`config.mk`:
```
export PLATFORM = asap7
export DESIGN_NAME = zynet_argmax_reader
export DESIGN_NICKNAME = d
export VERILOG_FILES = /design/src/rtl/zynet_pkg.sv /design/src/rtl/zynet_argmax_reader.sv
export SDC_FILE = /design/constraint.sdc
export NUM_CORES = 1
export LEC_CHECK = 0
export ABC_AREA = 0
export ABC_CLOCK_PERIOD_IN_PS = 670
export BUFFER_PORTS_ARGS = -buffer_cell BUFx2_ASAP7_75t_R
export CAP_MARGIN = 20
export CORE_MARGIN = 2.5
export CORE_UTILIZATION = 25
export CORNER = WC
export CTS_CLUSTER_DIAMETER = 5
export CTS_CLUSTER_SIZE = 14
export DETAILED_ROUTE_END_ITERATION = 10
export HOLD_SLACK_MARGIN = 2.0
export PLACE_DENSITY = 0.55
export SLEW_MARGIN = 40
export SYNTH_ARGS = -nofsm -noshare
export SYNTH_HDL_FRONTEND = slang
export SYNTH_SLANG_ARGS = --single-unit
```
`constraint.sdc`:
```
# times in ps, capacitances in fF
create_clock -name clk_i -period 670 [get_ports clk_i]
set_input_delay 0 -clock clk_i [delete_from_list [all_inputs] [get_ports clk_i]]
set_output_delay 0 -clock clk_i [all_outputs]
set_load 2 [all_outputs]
```
`src/rtl/zynet_pkg.sv`:
```
// Shared network constants and FSM state type for the zynet output stages.
`timescale 1ns/1ps
package zynet_pkg;

    localparam int NET_WORD_SIZE   = 16;
    localparam int NET_OUTPUT_SIZE = 10;

    typedef enum logic [1:0] {
        IDLE = 2'd0,
        SCAN = 2'd1,
        DONE = 2'd2
    } argmax_state_t;

    function automatic int idx_width(input int n);
        return (n > 1) ? $clog2(n) : 1;
    endfunction

endpackage

```
`src/rtl/zynet_argmax_reader.sv`:
```
// Sequential argmax over a registered score frame: one compare per cycle,
// result held until the downstream handshake.
`timescale 1ns/1ps
module zynet_argmax_reader
    import zynet_pkg::*;
#(
    parameter int WORD_SIZE   = NET_WORD_SIZE,
    parameter int OUTPUT_SIZE = NET_OUTPUT_SIZE,
    localparam int IDX_W      = idx_width(OUTPUT_SIZE)
) (
    input  logic                                  clk_i,
    input  logic                                  reset_i,
    input  logic [OUTPUT_SIZE-1:0][WORD_SIZE-1:0] data_i,
    input  logic                                  valid_i,
    output logic                                  yumi_o,
    output logic [IDX_W-1:0]                      class_o,
    output logic [WORD_SIZE-1:0]                  score_o,
    output logic                                  valid_o,
    input  logic                                  ready_i,
    output logic [7:0]                            frames_o
);

    localparam logic [IDX_W-1:0] LAST_IDX = IDX_W'(OUTPUT_SIZE - 1);
    localparam logic [IDX_W-1:0] ONE_IDX  = IDX_W'(1);

    argmax_state_t state_q, state_d;

    logic [OUTPUT_SIZE-1:0][WORD_SIZE-1:0] scores_q;
    logic signed [WORD_SIZE-1:0] best_q;
    logic signed [WORD_SIZE-1:0] cand;
    logic [IDX_W-1:0] best_idx_q;
    logic [IDX_W-1:0] idx_q;
    logic [7:0] frames_q;
    logic take;
    logic better;
    logic handshake;

    assign cand   = scores_q[idx_q];
    // Strict compare keeps the lowest index on ties.
    assign better = cand > best_q;

    always_comb begin
        state_d   = state_q;
        take      = 1'b0;
        handshake = 1'b0;
        unique case (state_q)
            IDLE: begin
                take = reset_i & valid_i;
                if (take) begin
                    state_d = (OUTPUT_SIZE == 1) ? DONE : SCAN;
                end
            end
            SCAN: begin
                if (idx_q == LAST_IDX) begin
                    state_d = DONE;
                end
            end
            DONE: begin
                handshake = ready_i;
                if (ready_i) begin
                    state_d = IDLE;
                end
            end
            default: state_d = IDLE;
        endcase
    end

    always_ff @(posedge clk_i) begin
        if (!reset_i) begin
            state_q    <= IDLE;
            scores_q   <= '0;
            best_q     <= '0;
            best_idx_q <= '0;
            idx_q      <= '0;
            frames_q   <= '0;
        end else begin
            state_q <= state_d;
            if (take) begin
                scores_q   <= data_i;
                best_q     <= data_i[0];
                best_idx_q <= '0;
                idx_q      <= ONE_IDX;
            end else if (state_q == SCAN) begin
                if (better) begin
                    best_q     <= cand;
                    best_idx_q <= idx_q;
                end
                idx_q <= idx_q + ONE_IDX;
            end
            if (handshake) begin
                frames_q <= frames_q + 8'd1;
            end
        end
    end

    assign yumi_o   = take;
    assign valid_o  = (state_q == DONE);
    assign class_o  = best_idx_q;
    assign score_o  = best_q;
    assign frames_o = frames_q;

endmodule

```
## Word level (Yosys, flattened, before mapping)

Index checks and enable logic that the tools add are counted.

| storage, ports and cells | value |
|---|---|
| bits in registers | 194 |
| bits of input ports | 164 |
| output and inout port bits | 30 |
| word-level logic and storage cells | 48 |

| operators by class | value |
|---|---|
| add/sub/neg operators | 2 |
| magnitude comparators | 2 |
| equal/unequal tests | 6 |
| muxes and demuxes | 13 |
| bitwise gates (word level) | 2 |
| reductions and logical operators | 7 |

Operator list:

| kind | count |
|---|---|
| 16-bit binary-select mux with 4-bit select | 1 |
| 16-bit 2-to-1 mux | 4 |
| 16-bit greater-than comparator | 1 |
| 8-bit by 1-bit adder with 8-bit output, second input constant | 1 |
| 2-bit 2-to-1 mux | 3 |
| 2-bit case mux with 3 select lines | 1 |
| 4-bit by 5-bit less-than comparator with 1-bit output, second input constant | 1 |
| 4-bit by 1-bit adder with 4-bit output, second input constant | 1 |
| 4-bit equality test, second input constant | 1 |
| 1-bit 2-to-1 mux | 4 |
| 2-bit inequality test, second input constant | 2 |
| 2-bit AND reduction | 2 |
| 2-bit nonzero test | 2 |
| 3-bit AND reduction | 1 |
| 2-bit by 1-bit equality test with 1-bit output, second input constant | 1 |
| 2-bit equality test, second input constant | 1 |
| 2-bit logical NOT | 1 |
| 2-bit by 1-bit inequality test with 1-bit output, second input constant | 1 |
| 2-bit OR reduction | 1 |
| 1-bit bitwise AND | 1 |
| 1-bit NOT | 1 |

## Logic depth before layout (Yosys ltp)

Gate-level depths: netlist (run 1).

| depth | value |
|---|---|
| depth after elaboration | 6 |
| gate-level depth with buffers | 14 |
| mapped depth without buffers | 10 |

## Worst setup path before layout (run 1)

No wires, ideal clock.

| path | value |
|---|---|
| kind | register to register |
| start point | register idx_q[0] |
| end point | register best_q[11], in the netlist score_o[11] |
| library setup time | 28.8 ps |
| arrival time | 695.7 ps |
| required time | 641.2 ps |
| setup slack | -54.5 ps |
| stages on the path, launching flop included | 13 |
| path buffers | 3 |
| period minus slack after synthesis | 724.5 ps |
| cell sequence | DFFHQNx1 BUFx12f BUFx12f OA211x2 OR3x1 AO32x1 AO22x1 AO221x1 OR4x1 OAI21x1 BUFx6f AO22x2 OA31x2 |

| between the ends | value |
|---|---|
| longest elaborated chain between the ends | 5 |
| elaborated cells between the ends (all ways) | 8 |
| classes of those cells | 1 x order compare; 5 x mux; 2 x reduce/logical |

Ends and longest elaborated chain:

| item | RTL line | source |
|---|---|---|
| start: declaration | zynet_argmax_reader.sv:32 | `logic [IDX_W-1:0] idx_q;` |
| start signal: assignment | zynet_argmax_reader.sv:88 | `idx_q <= idx_q + ONE_IDX;` |
| 16-bit binary-select mux with 4-bit select (*) | zynet_argmax_reader.sv:38 | `assign cand = scores_q[idx_q];` |
| 16-bit 2-to-1 mux (implied by the code) (*) | zynet_argmax_reader.sv:38 |  |
| 16-bit greater-than comparator or 16-bit 2-to-1 mux (tied branches) | zynet_argmax_reader.sv:40, zynet_argmax_reader.sv:84 |  |
| 2-bit nonzero test (no line) or 16-bit 2-to-1 mux (tied branches) | n/a |  |
| 2-bit AND reduction (no line) or 16-bit 2-to-1 mux (tied branches) | n/a |  |
| end signal: assignment | zynet_argmax_reader.sv:80 | `best_q <= data_i[0];` |
| end signal: assignment | zynet_argmax_reader.sv:85 | `best_q <= cand;` |
| end: declaration | zynet_argmax_reader.sv:29 | `logic signed [WORD_SIZE-1:0] best_q;` |

Every way passes the cells marked *; elsewhere a longest branch is shown, timed or not. The select of a mux whose other input is x is not followed.
A chain may end at the register's enable or synchronous reset.

## Final worst setup path (run 1)

| path | value |
|---|---|
| start point | register idx_q[0] |
| end point | register best_q[12], in the netlist score_o[12] |

The elaborated chain is that of the path after synthesis.

==> impl_summary.log, run 1 <==
INFO  metric timing.max_cap.violations = 0
INFO  metric clock_sink_count = between 150 and 200
INFO  metric post_drt_wl_per_cell = between 2 and 2.5 um
INFO  metric rr_startpoint = idx_q[0]
INFO  metric timing.critical_path.required = slightly below 800 ps
INFO  metric timing.final.setup_violations = 20
INFO  metric chipHeight = ~29 um
INFO  metric initialDrtViolationCount = between 200 and 300
INFO  metric util_after_layout = roughly two fifths
INFO  metric syn2layout_area_growth = 51.5%
INFO  metric worst_clock_skew = between 15 and 20 ps
INFO  metric critical_path.reg2reg.endpoint = score_o[12]
INFO  metric die_w = ~30 um
INFO  metric cts_root_cell = BUFx8
INFO  metric slew_headroom = between 40% and 50%
INFO  metric crit_path_end_kind = flop
INFO  metric syn-num-nets = 1357
INFO  metric syn_area = 146 um^2
INFO  metric worst_setup_path_endpoint = score_o[12]
INFO  metric status = finished with violations
INFO  metric worst_path_largest_cell_delay = 131 ps
INFO  metric total_power = around 900 uW
INFO  metric antenna_violating_nets_remaining = 0
INFO  metric post_drt_via_cell_ratio = around 6.3
INFO  metric most_common_cell_on_crit_path = OR4x1
INFO  metric ys_ff_latch = 194
INFO  metric drive_gt1_share = 54.7%
INFO  metric cp_launch_point = idx_q[0]
INFO  metric wl = about 5100 um
INFO  metric global_route_wire_length_before_repair = ~7000 um
INFO  metric port_buffers = roughly 190
INFO  metric core.rowCount = just under 90
INFO  metric postSynthAreaPerCell = between 0.1 and 0.15 um^2
INFO  metric route.vias.total = about 14000
INFO  metric cts-htree-levels = 4
INFO  metric path_type_of_the_worst_min_delay_path = input port to flop
INFO  metric gpl.final_weighted_congestion = 0.569
INFO  metric worst_skew_pair.late_latency = about 130 ps
INFO  metric cts-buffers-inserted = 17
INFO  metric num_io_pins = between 150 and 200
INFO  metric criticalPathCategory = flop to flop
INFO  metric worstRegToRegCells = 12
INFO  metric leakagePower = a little under 3000 nW
INFO  metric synth_cells = around 1200
INFO  metric synth.yosys.seq_area_share = roughly two fifths
INFO  metric grt_pass1_vias = approximately 12000
INFO  metric insertedDiodeCount = 0
INFO  metric start_kind = flop
INFO  metric design.die.area = between 800 and 900 um^2
INFO  metric gr-total-overflow = 0
INFO  metric fill_cells = approximately 2700
INFO  metric whs_path_depth = 5
INFO  metric route.detailed.drc = 0
INFO  metric maxClockFrequency = approximately 1.4 GHz
INFO  metric ys_warn_count = 1
INFO  metric power_density_relative_to_cell_area = 4090 nW/um^2
INFO  metric synth_comb_area_leader = compound AO/OA/AOI/OAI gates
INFO  metric cts_clock_pin_slew_for_the_worst_setup_and_hold_paths = a little over 20 ps
INFO  metric synth_simple_gate_area_share = between 10% and 20%
INFO  metric start_util = about 25%
INFO  metric adder_and_majority_cell_fraction_of_the_synthesized_area = less than 1%
INFO  metric ir_worst_vdd = ~1.9 mV
INFO  metric hold_ws = roughly 5.3 ps
INFO  metric drt-pass1-iter-count = 4
INFO  metric timing.final.ws_setup = -55.6 ps
INFO  metric nNetsFinal = between 2000 and 2500
INFO  metric hpwlAfterDp = 3540 um
INFO  metric grt_setup_unrepaired = yes
INFO  metric crit_arrival = around 830 ps
INFO  metric worst-slew-pin-transition = around 190 ps
INFO  metric min_period_over_period = 108%
INFO  metric finalSetupTns = -858 ps
INFO  metric gr_usage_total = under 10%
INFO  metric compound_cell_area_share_of_the_yosys_netlist = roughly 28%
INFO  metric violations = negative setup slack
INFO  metric ff2ff_setup_slack = -56 ps
INFO  metric path_max_fanout = 34
INFO  metric finalHoldViolations = 0
INFO  metric clock_tree.buffer_depth = 2
INFO  metric yosys_cell_types = 37
INFO  metric tritoncts = built
INFO  metric cp_slowest_cell = DFFHQNx3
INFO  metric xor_xnor_portion_of_the_synthesized_cell_area = between 1 and 1.5%
INFO  metric final_period_minus_worst_setup_slack = a little over 700 ps
INFO  metric timing.critical_path.cells = BUFx10, OA211x2, OR3x1, AO32x1, AND2x2, OR4x1, OR4x1, OAI21x1, BUFx6f, BUFx2, AOI211x1, OA31x2
INFO  metric final_slew_violations = 0
INFO  metric largest_net_degree_at_the_start_of_global_routing = 86
INFO  metric core_area = about 570 um^2
-- how the worst min path moves through the flow --
stage,from,to,slack (ps)
finish,ready_i,state_q[1],5
global route,data_i[7],score_o[7],3
CTS,data_i[146],scores_q[146],-87
detailed placement,data_i[128],scores_q[128],39
global placement,data_i[108],scores_q[108],38
floorplan,data_i[100],scores_q[100],13
-- cell families (layout without fill, tap and decap cells) --
group	count (synthesis)	count (layout)
compound gates	360	360
simple gates	321	321
buf+inv	304	1149
flops	194	194
xor+xnor	9	9
fa+ha+maj	5	5
-- per-layer routing --
metal | GRT usage [%] | vias up | routed length (um)
M1 | - | 5684 | -
M2 | 14.1 | 7435 | 1930
M3 | 12.6 | 750 | 2420
M4 | 2.78 | 161 | 456
M5 | 2.65 | 2 | 252
M6 | 0 | 0 | 0
M7 | 0 | - | 0
-- cell usage in the layout (no fill, tap or decap), drive strengths merged --
master,count
OA31,18
AOI221,1
AND3,170
DFFHQN,194
OA22,5
OR3,21
AO221,7
AOI211,17
AO211,5
OR2,2
AO22,39
BUF,937
XNOR2,9
OA21,6
AND4,1
AOI21,4
AOI22,6
NOR2,15
AO32,10
AO21,198
OA222,1
INV,212
NAND3,2
MAJ,5
OA211,37
NAND2,42
OAI21,3
AND2,65
OAI22,3
OR4,3
-- Yosys cell counts (all sizes together) --
| cell type | number | area, um^2 |
|---|---|---|
| INV | 207 | 9.07 |
| AO21 | 198 | 17.3 |
| DFFHQN | 194 | 56.6 |
| AND3 | 170 | 14.9 |
| BUF | 97 | 8.56 |
| AND2 | 65 | 5.69 |
| NAND2 | 42 | 3.67 |
| AO22 | 39 | 5.32 |
| OA211 | 37 | 4.32 |
| OR3 | 21 | 1.84 |
| OA31 | 18 | 3.94 |
| AOI211 | 17 | 2.97 |
| NOR2 | 15 | 1.31 |
| AO32 | 10 | 1.17 |
| XNOR2 | 9 | 1.46 |
| AO221 | 7 | 1.02 |
| AOI22 | 6 | 0.875 |
| OA21 | 6 | 0.612 |
| AO211 | 5 | 1.17 |
| MAJ | 5 | 0.656 |
| OA22 | 5 | 0.729 |
| AOI21 | 4 | 0.467 |
| OAI21 | 3 | 0.350 |
| OAI22 | 3 | 0.437 |
| OR4 | 3 | 0.306 |
| NAND3 | 2 | 0.321 |
| OR2 | 2 | 0.175 |
| AND4 | 1 | 0.102 |
| AOI221 | 1 | 0.204 |
| OA222 | 1 | 0.175 |
-- power breakdown --
| group | total (mW) | switching (mW) | internal (mW) |
|---|---|---|---|
| Combinational | 0.261 | 0.112 | 0.146 |
| Sequential | 0.316 | 0.0134 | 0.302 |
| Clock | 0.327 | 0.114 | 0.213 |
-- worst max-delay path: cells and delay by family (launching register included) --
family	cells	cell delay, ps
AO/OA/AOI/OAI	5	211
buffers and inverters	3	146
flip-flops	1	131
AND/OR/NAND/NOR	4	209
-- layout make-up --
type,instances,area [um^2],share of cell area (%)
clock buffers,27,8.25,3.74
clock inverters,5,0.452,0.205
inverters,207,9.11,4.13
multi-input cells,695,71.6,32.4
flip-flops and latches,194,56.6,25.6
well taps,176,5.13,2.32
repair buffers,910,69.6,31.5
-- metrics by stage --
step / setup WS, ps / cells / area, um^2
floorplan: -48.7 / 1193 / 146
global placement: -32.3 / 1529 / 162
detailed placement: -39.1 / 1531 / 163
CTS: -41.2 / 1878 / 195
global route: -63.0 / 2214 / 221
finish: -55.6 / 2214 / 221
-- flip-flops by register name, summed over array words and instances, names as in the netlist --
| register | count |
|---|---|
| class_o | 4 |
| state_q | 2 |
| scores_q | 160 |
| frames_o | 8 |
| idx_q | 4 |
| score_o | 16 |
-- timing repair --
item | 4_1_cts | 5_1_grt
endpoints found under the setup margin | 20 | 20
endpoints found under the hold margin | 187 | 186
gates resized for setup | 5 | 2
hold buffers | 315 | 329
setup buffers | 0 | 1
(Power assumes the default switching activity.)
==> inputs of run 2 (changes only) <==
Settings changed: CORE_UTILIZATION 25 to 40, PLACE_DENSITY 0.55 to 0.74.
==> run 2 against run 1 <==
  * The run ends with negative hold slack, negative setup slack unresolved
  * Setup slack improved by 4.2 ps
  * Combinational power grew 5%
  * Sequential power barely moved
==> impl_summary.log, run 2 (synthesis results as in run 1) <==
INFO  metric initialDrtViolationCount = 347 (was 285)
INFO  metric start_kind = flop (unchanged)
INFO  metric cts_clock_pin_slew_for_the_worst_setup_and_hold_paths = 29 ps (was 20 ps)
INFO  metric post_drt_via_cell_ratio = 6.88 (was 6.34)
INFO  metric leakagePower = 2910 nW (was 2890 nW)
INFO  metric drive_gt1_share = 55.8% (was 54.7%)
INFO  metric global_route_wire_length_before_repair = 6300 um (was 6840 um)
INFO  metric core_area = 354 um^2 (was 572 um^2)
INFO  metric worst_clock_skew = 10.4 ps (was 17.4 ps)
INFO  metric worst_skew_pair.late_latency = 134 ps (was 126 ps)
INFO  metric finalSetupTns = -885 ps (was -858 ps)
INFO  metric antenna_violating_nets_remaining = 0 (unchanged)
INFO  metric crit_arrival = 831 ps (about the same)
INFO  metric chipHeight = 24.1 um (was 29.1 um)
INFO  metric cts-htree-levels = 4 (unchanged)
INFO  metric grt_pass1_vias = 11815 (was 11762)
INFO  metric drt-pass1-iter-count = 4 (unchanged)
INFO  metric path_max_fanout = 28 (was 34)
INFO  metric route.detailed.drc = 0 (unchanged)
INFO  metric util_after_layout = 63.0% (was 38.6%)
INFO  metric crit_path_end_kind = flop (unchanged)
INFO  metric registers.top_by_ff_count = scores_q (unchanged)
INFO  metric tritoncts = built (unchanged)
INFO  metric design.die.area = 580 um^2 (was 849 um^2)
INFO  metric path_type_of_the_worst_min_delay_path = input port to flop (unchanged)
INFO  metric status = finished with violations (unchanged)
INFO  metric ir_worst_vdd = 1.75 mV (was 1.87 mV)
INFO  metric number_of_flip_flops_in_the_largest_register = 160 (unchanged)
INFO  metric slew_headroom = 43.9% (was 40.0%)
INFO  metric power_density_relative_to_cell_area = 3800 nW/um^2 (was 4090 nW/um^2)
INFO  metric timing.critical_path.required = 779 ps (was 776 ps)
INFO  metric start_util = 41.1% (was 25.5%)
INFO  metric insertedDiodeCount = 0 (unchanged)
INFO  metric timing.final.ws_setup = -51.4 ps (was -55.6 ps)
INFO  metric gr-total-overflow = 0 (unchanged)
INFO  metric hpwlAfterDp = 3030 um (was 3540 um)
INFO  metric port_buffers = 193 (unchanged)
INFO  metric layout_common_cells = BUFx2, INVx1, AO21x1, DFFHQNx1, AND3x1 (unchanged)
INFO  metric final_slew_violations = 0 (unchanged)
INFO  metric grt_setup_unrepaired = yes (unchanged)
INFO  metric violations = negative hold slack, negative setup slack (was negative setup slack)
INFO  metric clock_sink_count = 194 (unchanged)
INFO  metric post_drt_wl_per_cell = 2.33 um (was 2.28 um)
INFO  metric wl = 5200 um (was 5060 um)
INFO  metric nNetsFinal = 2240 (was 2189)
INFO  metric gpl.final_weighted_congestion = 0.595 (was 0.569)
INFO  metric criticalPathCategory = flop to flop (unchanged)
INFO  metric largest_net_degree_at_the_start_of_global_routing = 92 (was 86)
INFO  metric worst-slew-pin-transition = 180 ps (was 192 ps)
INFO  metric die_w = 24.1 um (was 29.1 um)
INFO  metric final_period_minus_worst_setup_slack = 721 ps (was 726 ps)
INFO  metric timing.final.setup_violations = 20 (unchanged)
INFO  metric cts_root_cell = BUFx4 (was BUFx8)
INFO  metric gr_usage_total = 8.56% (was 6.57%)
INFO  metric timing.max_cap.violations = 0 (unchanged)
INFO  metric hold_ws = -22.9 ps (was 5.29 ps)
INFO  metric finalHoldViolations = 45 (was 0)
INFO  metric syn2layout_area_growth = 53.1% (was 51.5%)
INFO  metric layout_commonest_cell = BUFx2 (unchanged)
INFO  metric maxClockFrequency = 1.39 GHz (was 1.38 GHz)
INFO  metric clock_tree.buffer_depth = 2 (unchanged)
INFO  metric core.rowCount = 69 (was 88)
INFO  metric num_io_pins = 194 (unchanged)
INFO  metric cts-buffers-inserted = 17 (unchanged)
INFO  metric min_period_over_period = 108% (about the same)
INFO  metric route.vias.total = 15321 (was 14032)
==> run 2: changes by cell type in the layout (fill, tap and decap cells not counted), sizes merged <==
cell	before	now
CKINVDC	0	5
BUF	937	984
INV	212	211
==> run 2: final cells by class <==
class	instances	area, um^2
clock buffers	23	5.44
inverters	207	9.11
clock inverters	9	2.08
fillers	1458	131
flip-flops and latches	194	56.6
well taps	138	4.02
multi-input cells	695	71.6
repair buffers	961	74.1
==> run 2: per-stage QoR <==
| stage | area, um^2 | power (mW) | hold slack, ps | setup WS [ps] | cells |
|---|---|---|---|---|---|
| floorplan | 146 | 0.479 | 12.7 | -48.7 | 1193 |
| global placement | 162 | 0.516 | 38.2 | -33.9 | 1495 |
| detailed placement | 162 | 0.519 | 38.6 | -44.7 | 1497 |
| CTS | 193 | 0.795 | -103 | -42.6 | 1838 |
| global route | 223 | 0.864 | -29.4 | -59.6 | 2227 |
| finish | 223 | 0.848 | -22.9 | -51.4 | 2227 |
==> run 2: worst paths after layout <==
kind                     from      endpoint  slack [ps]  cells after the start
setup / recovery     idx_q[0]    score_o[2]         -51                     14
hold / removal     data_i[71]  scores_q[71]         -23                      5
setup reg to reg     idx_q[0]    score_o[2]         -51                     14
hold reg to reg   frames_o[2]   frames_o[2]         105                      2
==> run 2: worst max-delay path: stages, from the launching register on <==
cell and delay [ps]:
DFFHQNx3 130, BUFx6f 41, BUFx12f 33, AND2x2 38, AO21x1 40, AO22x1 53, OA21x2 44, OA22x2 40
OA211x2 56, NAND3x1 34, OAI21x1 29, BUFx6f 43, BUFx3 35, AOI211x1 27, OA31x2 49
==> run 2: report_power, final <==
part           total [mW]  switching [mW]  leakage (nW)  internal (mW)
combinational       0.273           0.117          2250          0.153
clock               0.260           0.115           134          0.145
sequential          0.316          0.0145           531          0.301
==> run 2: per-layer routing <==
metal	track usage, %	vias up	wire [um]
M1	-	5785	-
M2	18.6	7906	1670
M3	16.0	1403	2510
M4	3.25	227	663
M5	4.19	0	354
M6	0	0	0
M7	0	-	0
==> run 2: timing repair <==
action,4_1_cts,5_1_grt
cloned,0,1
hold buffers,309,372
setup endpoints to repair,20,20
pin swaps,0,1
gates resized for setup,1,14
hold endpoints to repair,187,187
setup buffers,0,10
==> inputs of run 3 (changes only) <==
Settings changed: GPL_TIMING_DRIVEN set to 0.
==> run 3 against run 2 <==
  * The run ends with negative setup slack unresolved
  * Count of clock-buffer cells in the layout grew 3
  * Power is 3.8% lower
  * Sequential power hardly changed
  * Critical endpoint is now score_o[0]
==> impl_summary.log, run 3 (synthesis results as in run 1) <==
INFO  metric status = finished with violations (unchanged)
INFO  metric violations = negative setup slack (was negative hold slack, negative setup slack)
INFO  metric worst_clock_skew = 10.6 ps (was 10.4 ps)
INFO  metric worstRegToRegCells = 14 (unchanged)
INFO  metric route.detailed.drc = 0 (unchanged)
INFO  metric start_util = 41.1% (unchanged)
INFO  metric cts-buffers-inserted = 17 (unchanged)
INFO  metric slew_headroom = 55.8% (was 43.9%)
INFO  metric tritoncts = built (unchanged)
INFO  metric cts_root_cell = BUFx4 (unchanged)
INFO  metric nNetsFinal = 2267 (was 2240)
INFO  metric insertedDiodeCount = 0 (unchanged)
INFO  metric cp_slowest_cell = DFFHQNx2 (was DFFHQNx3)
INFO  metric final_period_minus_worst_setup_slack = 736 ps (was 721 ps)
INFO  metric hold_path.startpoint = data_i[101] (was data_i[71])
INFO  metric syn2layout_area_growth = 52.4% (was 53.1%)
INFO  metric die_w = 24.1 um (unchanged)
INFO  metric worst-slew-pin-transition = 141 ps (was 180 ps)
INFO  metric gpl.final_weighted_congestion = 0.585 (was 0.595)
INFO  metric start_kind = flop (unchanged)
INFO  metric route.vias.total = 15471 (was 15321)
INFO  metric port_buffers = 193 (unchanged)
INFO  metric ir_worst_vdd = 1.79 mV (was 1.75 mV)
INFO  metric num_io_pins = 194 (unchanged)
INFO  metric grt_pass1_vias = 12290 (was 11815)
INFO  metric crit_arrival = 841 ps (was 831 ps)
INFO  metric multiInputGateArea = 71.8 um^2 (was 71.6 um^2)
INFO  metric timing.final.setup_violations = 20 (unchanged)
INFO  metric leakagePower = 2890 nW (was 2910 nW)
INFO  metric grt_setup_unrepaired = yes (unchanged)
INFO  metric whs_path_depth = 6 (was 5)
INFO  metric final-instance-count-excl-fill = 2253 (was 2227)
INFO  metric finalHoldViolations = 0 (was 45)
INFO  metric global_route_wire_length_before_repair = 6840 um (was 6300 um)
INFO  metric drive_gt1_share = 56.4% (was 55.8%)
INFO  metric registers.top_by_ff_count = scores_q (unchanged)
INFO  metric whs_endpoint = scores_q[101] (was scores_q[71])
INFO  metric crit_path_end_kind = flop (unchanged)
INFO  metric antenna_violating_nets_remaining = 0 (unchanged)
INFO  metric worst_skew_pair.late_latency = 131 ps (was 134 ps)
INFO  metric critical_path.reg2reg.endpoint = score_o[0] (was score_o[2])
INFO  metric design.die.area = 580 um^2 (unchanged)
INFO  metric power_density_relative_to_cell_area = 3670 nW/um^2 (was 3800 nW/um^2)
INFO  metric hpwlAfterDp = 3480 um (was 3030 um)
INFO  metric clock_tree.buffer_depth = 2 (unchanged)
INFO  metric path_buf_inv = 4 (unchanged)
INFO  metric core_area = 354 um^2 (unchanged)
INFO  metric wl = 5430 um (was 5200 um)
INFO  metric final_slew_violations = 0 (unchanged)
INFO  metric criticalPathCategory = flop to flop (unchanged)
INFO  metric cts-htree-levels = 4 (unchanged)
INFO  metric min_period_over_period = 110% (was 108%)
INFO  metric gr-total-overflow = 0 (unchanged)
INFO  metric core.rowCount = 69 (unchanged)
INFO  metric cts_clock_pin_slew_for_the_worst_setup_and_hold_paths = 27 ps (was 29 ps)
INFO  metric post_drt_wl_per_cell = 2.41 um (was 2.33 um)
INFO  metric timing.critical_path.required = 776 ps (was 779 ps)
INFO  metric util_after_layout = 62.7% (was 63.0%)
INFO  metric initialDrtViolationCount = 340 (was 347)
INFO  metric chipHeight = 24.1 um (unchanged)
INFO  metric clock_sink_count = 194 (unchanged)
INFO  metric drt-pass1-iter-count = 4 (unchanged)
INFO  metric layout_commonest_cell = BUFx2 (unchanged)
INFO  metric number_of_placed_instances_with_taps_included = 1524 (was 1497)
INFO  metric total_power = 816 uW (was 848 uW)
INFO  metric timing.critical_path.cells = BUFx6f, BUFx6f, BUFx12f, AND2x2, AO21x1, OR3x1, OA31x2, MAJx2, MAJx2, MAJx2, OA211x2, BUFx6f, AOI211x1, OA31x2 (was BUFx6f, BUFx12f, AND2x2, AO21x1, AO22x1, OA21x2, OA22x2, OA211x2, NAND3x1, OAI21x1, BUFx6f, BUFx3, AOI211x1, OA31x2)
INFO  metric post_drt_via_cell_ratio = 6.87 (was 6.88)
INFO  metric path_max_fanout = 10 (was 28)
INFO  metric path_type_of_the_worst_min_delay_path = input port to flop (unchanged)
INFO  metric worst_path_largest_cell_delay = 94 ps (was 130 ps)
INFO  metric number_of_flip_flops_in_the_largest_register = 160 (unchanged)
INFO  metric fill_cells = 1546 (was 1458)
INFO  metric timing.final.ws_setup = -65.6 ps (was -51.4 ps)
INFO  metric rr_startpoint = idx_q[0] (unchanged)
INFO  metric maxClockFrequency = 1.36 GHz (was 1.39 GHz)
INFO  metric path_delay_family = compound AO/OA/AOI/OAI gates (unchanged)
INFO  metric ff2ff_setup_slack = -66 ps (was -51 ps)
INFO  metric layout_common_cells = BUFx2, INVx1, AO21x1, DFFHQNx1, AND3x1 (unchanged)
INFO  metric gr_usage_total = 9.46% (was 8.56%)
INFO  metric largest_net_degree_at_the_start_of_global_routing = 17 (was 92)
INFO  metric area.sequential = 56.6 um^2 (about the same)
INFO  metric finalSetupTns = -1148 ps (was -885 ps)
INFO  metric timing.max_cap.violations = 0 (unchanged)
-- run 3: changes by cell type in the layout (fill, tap and decap cells not counted), sizes merged --
cell / previous run / this run
BUF: 984 / 1013
CKINVDC: 5 / 0
INV: 211 / 212
OA211: 37 / 38
-- run 3: report_power, final --
group / internal (mW) / total [mW] / leakage, nW / switching (mW)
registers: 0.301 / 0.315 / 530 / 0.0136
logic: 0.155 / 0.282 / 2250 / 0.124
clock network: 0.119 / 0.219 / 106 / 0.0996
-- run 3: metrics by stage --
step	hold slack (ps)	setup WS (ps)	area, um^2
global placement	38.3	-119	164
finish	7.63	-65.6	222
floorplan	12.7	-48.7	146
CTS	-100	-47.8	195
global route	0.367	-71.2	222
detailed placement	38.5	-125	164
-- run 3: worst max-delay path by stage --
stage,from,endpoint,slack (ps),cells past startpoint
floorplan,idx_q[0],score_o[11],-49,12
global placement,idx_q[0],score_o[4],-119,14
detailed placement,idx_q[0],score_o[8],-125,14
CTS,idx_q[0],score_o[2],-48,14
global route,idx_q[0],score_o[14],-71,14
finish,idx_q[0],score_o[0],-66,14
-- run 3: layer usage --
layer  global-route usage (%)  vias up  routed length, um
M1                          -     5841                  -
M2                       20.3     7978               1680
M3                       18.2     1415               2600
M4                       3.48      228                767
M5                       4.26        7                354
M6                          0        2                 11
M7                          0        -                  6
-- run 3: final cells by class --
class / instances / share of cell area, %
flip-flops and latches: 194 / 25.5
repair buffers: 895 / 29.7
clock buffers: 26 / 2.19
multi-input cells: 696 / 32.3
plain buffers: 92 / 4.17
clock inverters: 5 / 0.197
well taps: 138 / 1.81
inverters: 207 / 4.10
-- run 3: worst register-to-register path, stage by stage (launching register included) --
cell and delay, ps:
DFFHQNx2 94, BUFx6f 42, BUFx6f 37, BUFx12f 29
AND2x2 34, AO21x1 39, OR3x1 47, OA31x2 49
MAJx2 48, MAJx2 43, MAJx2 47, OA211x2 80
BUFx6f 46, AOI211x1 29, OA31x2 48
-- run 3: timing repair --
item | 4_1_cts | 5_1_grt
hold buffers | 315 | 368
pin swaps | 6 | 3
endpoints found under the hold margin | 181 | 180
setup endpoints to repair | 20 | 20
gates resized for setup | 38 | 3
cloned | 5 | 1
setup buffers | 13 | 1
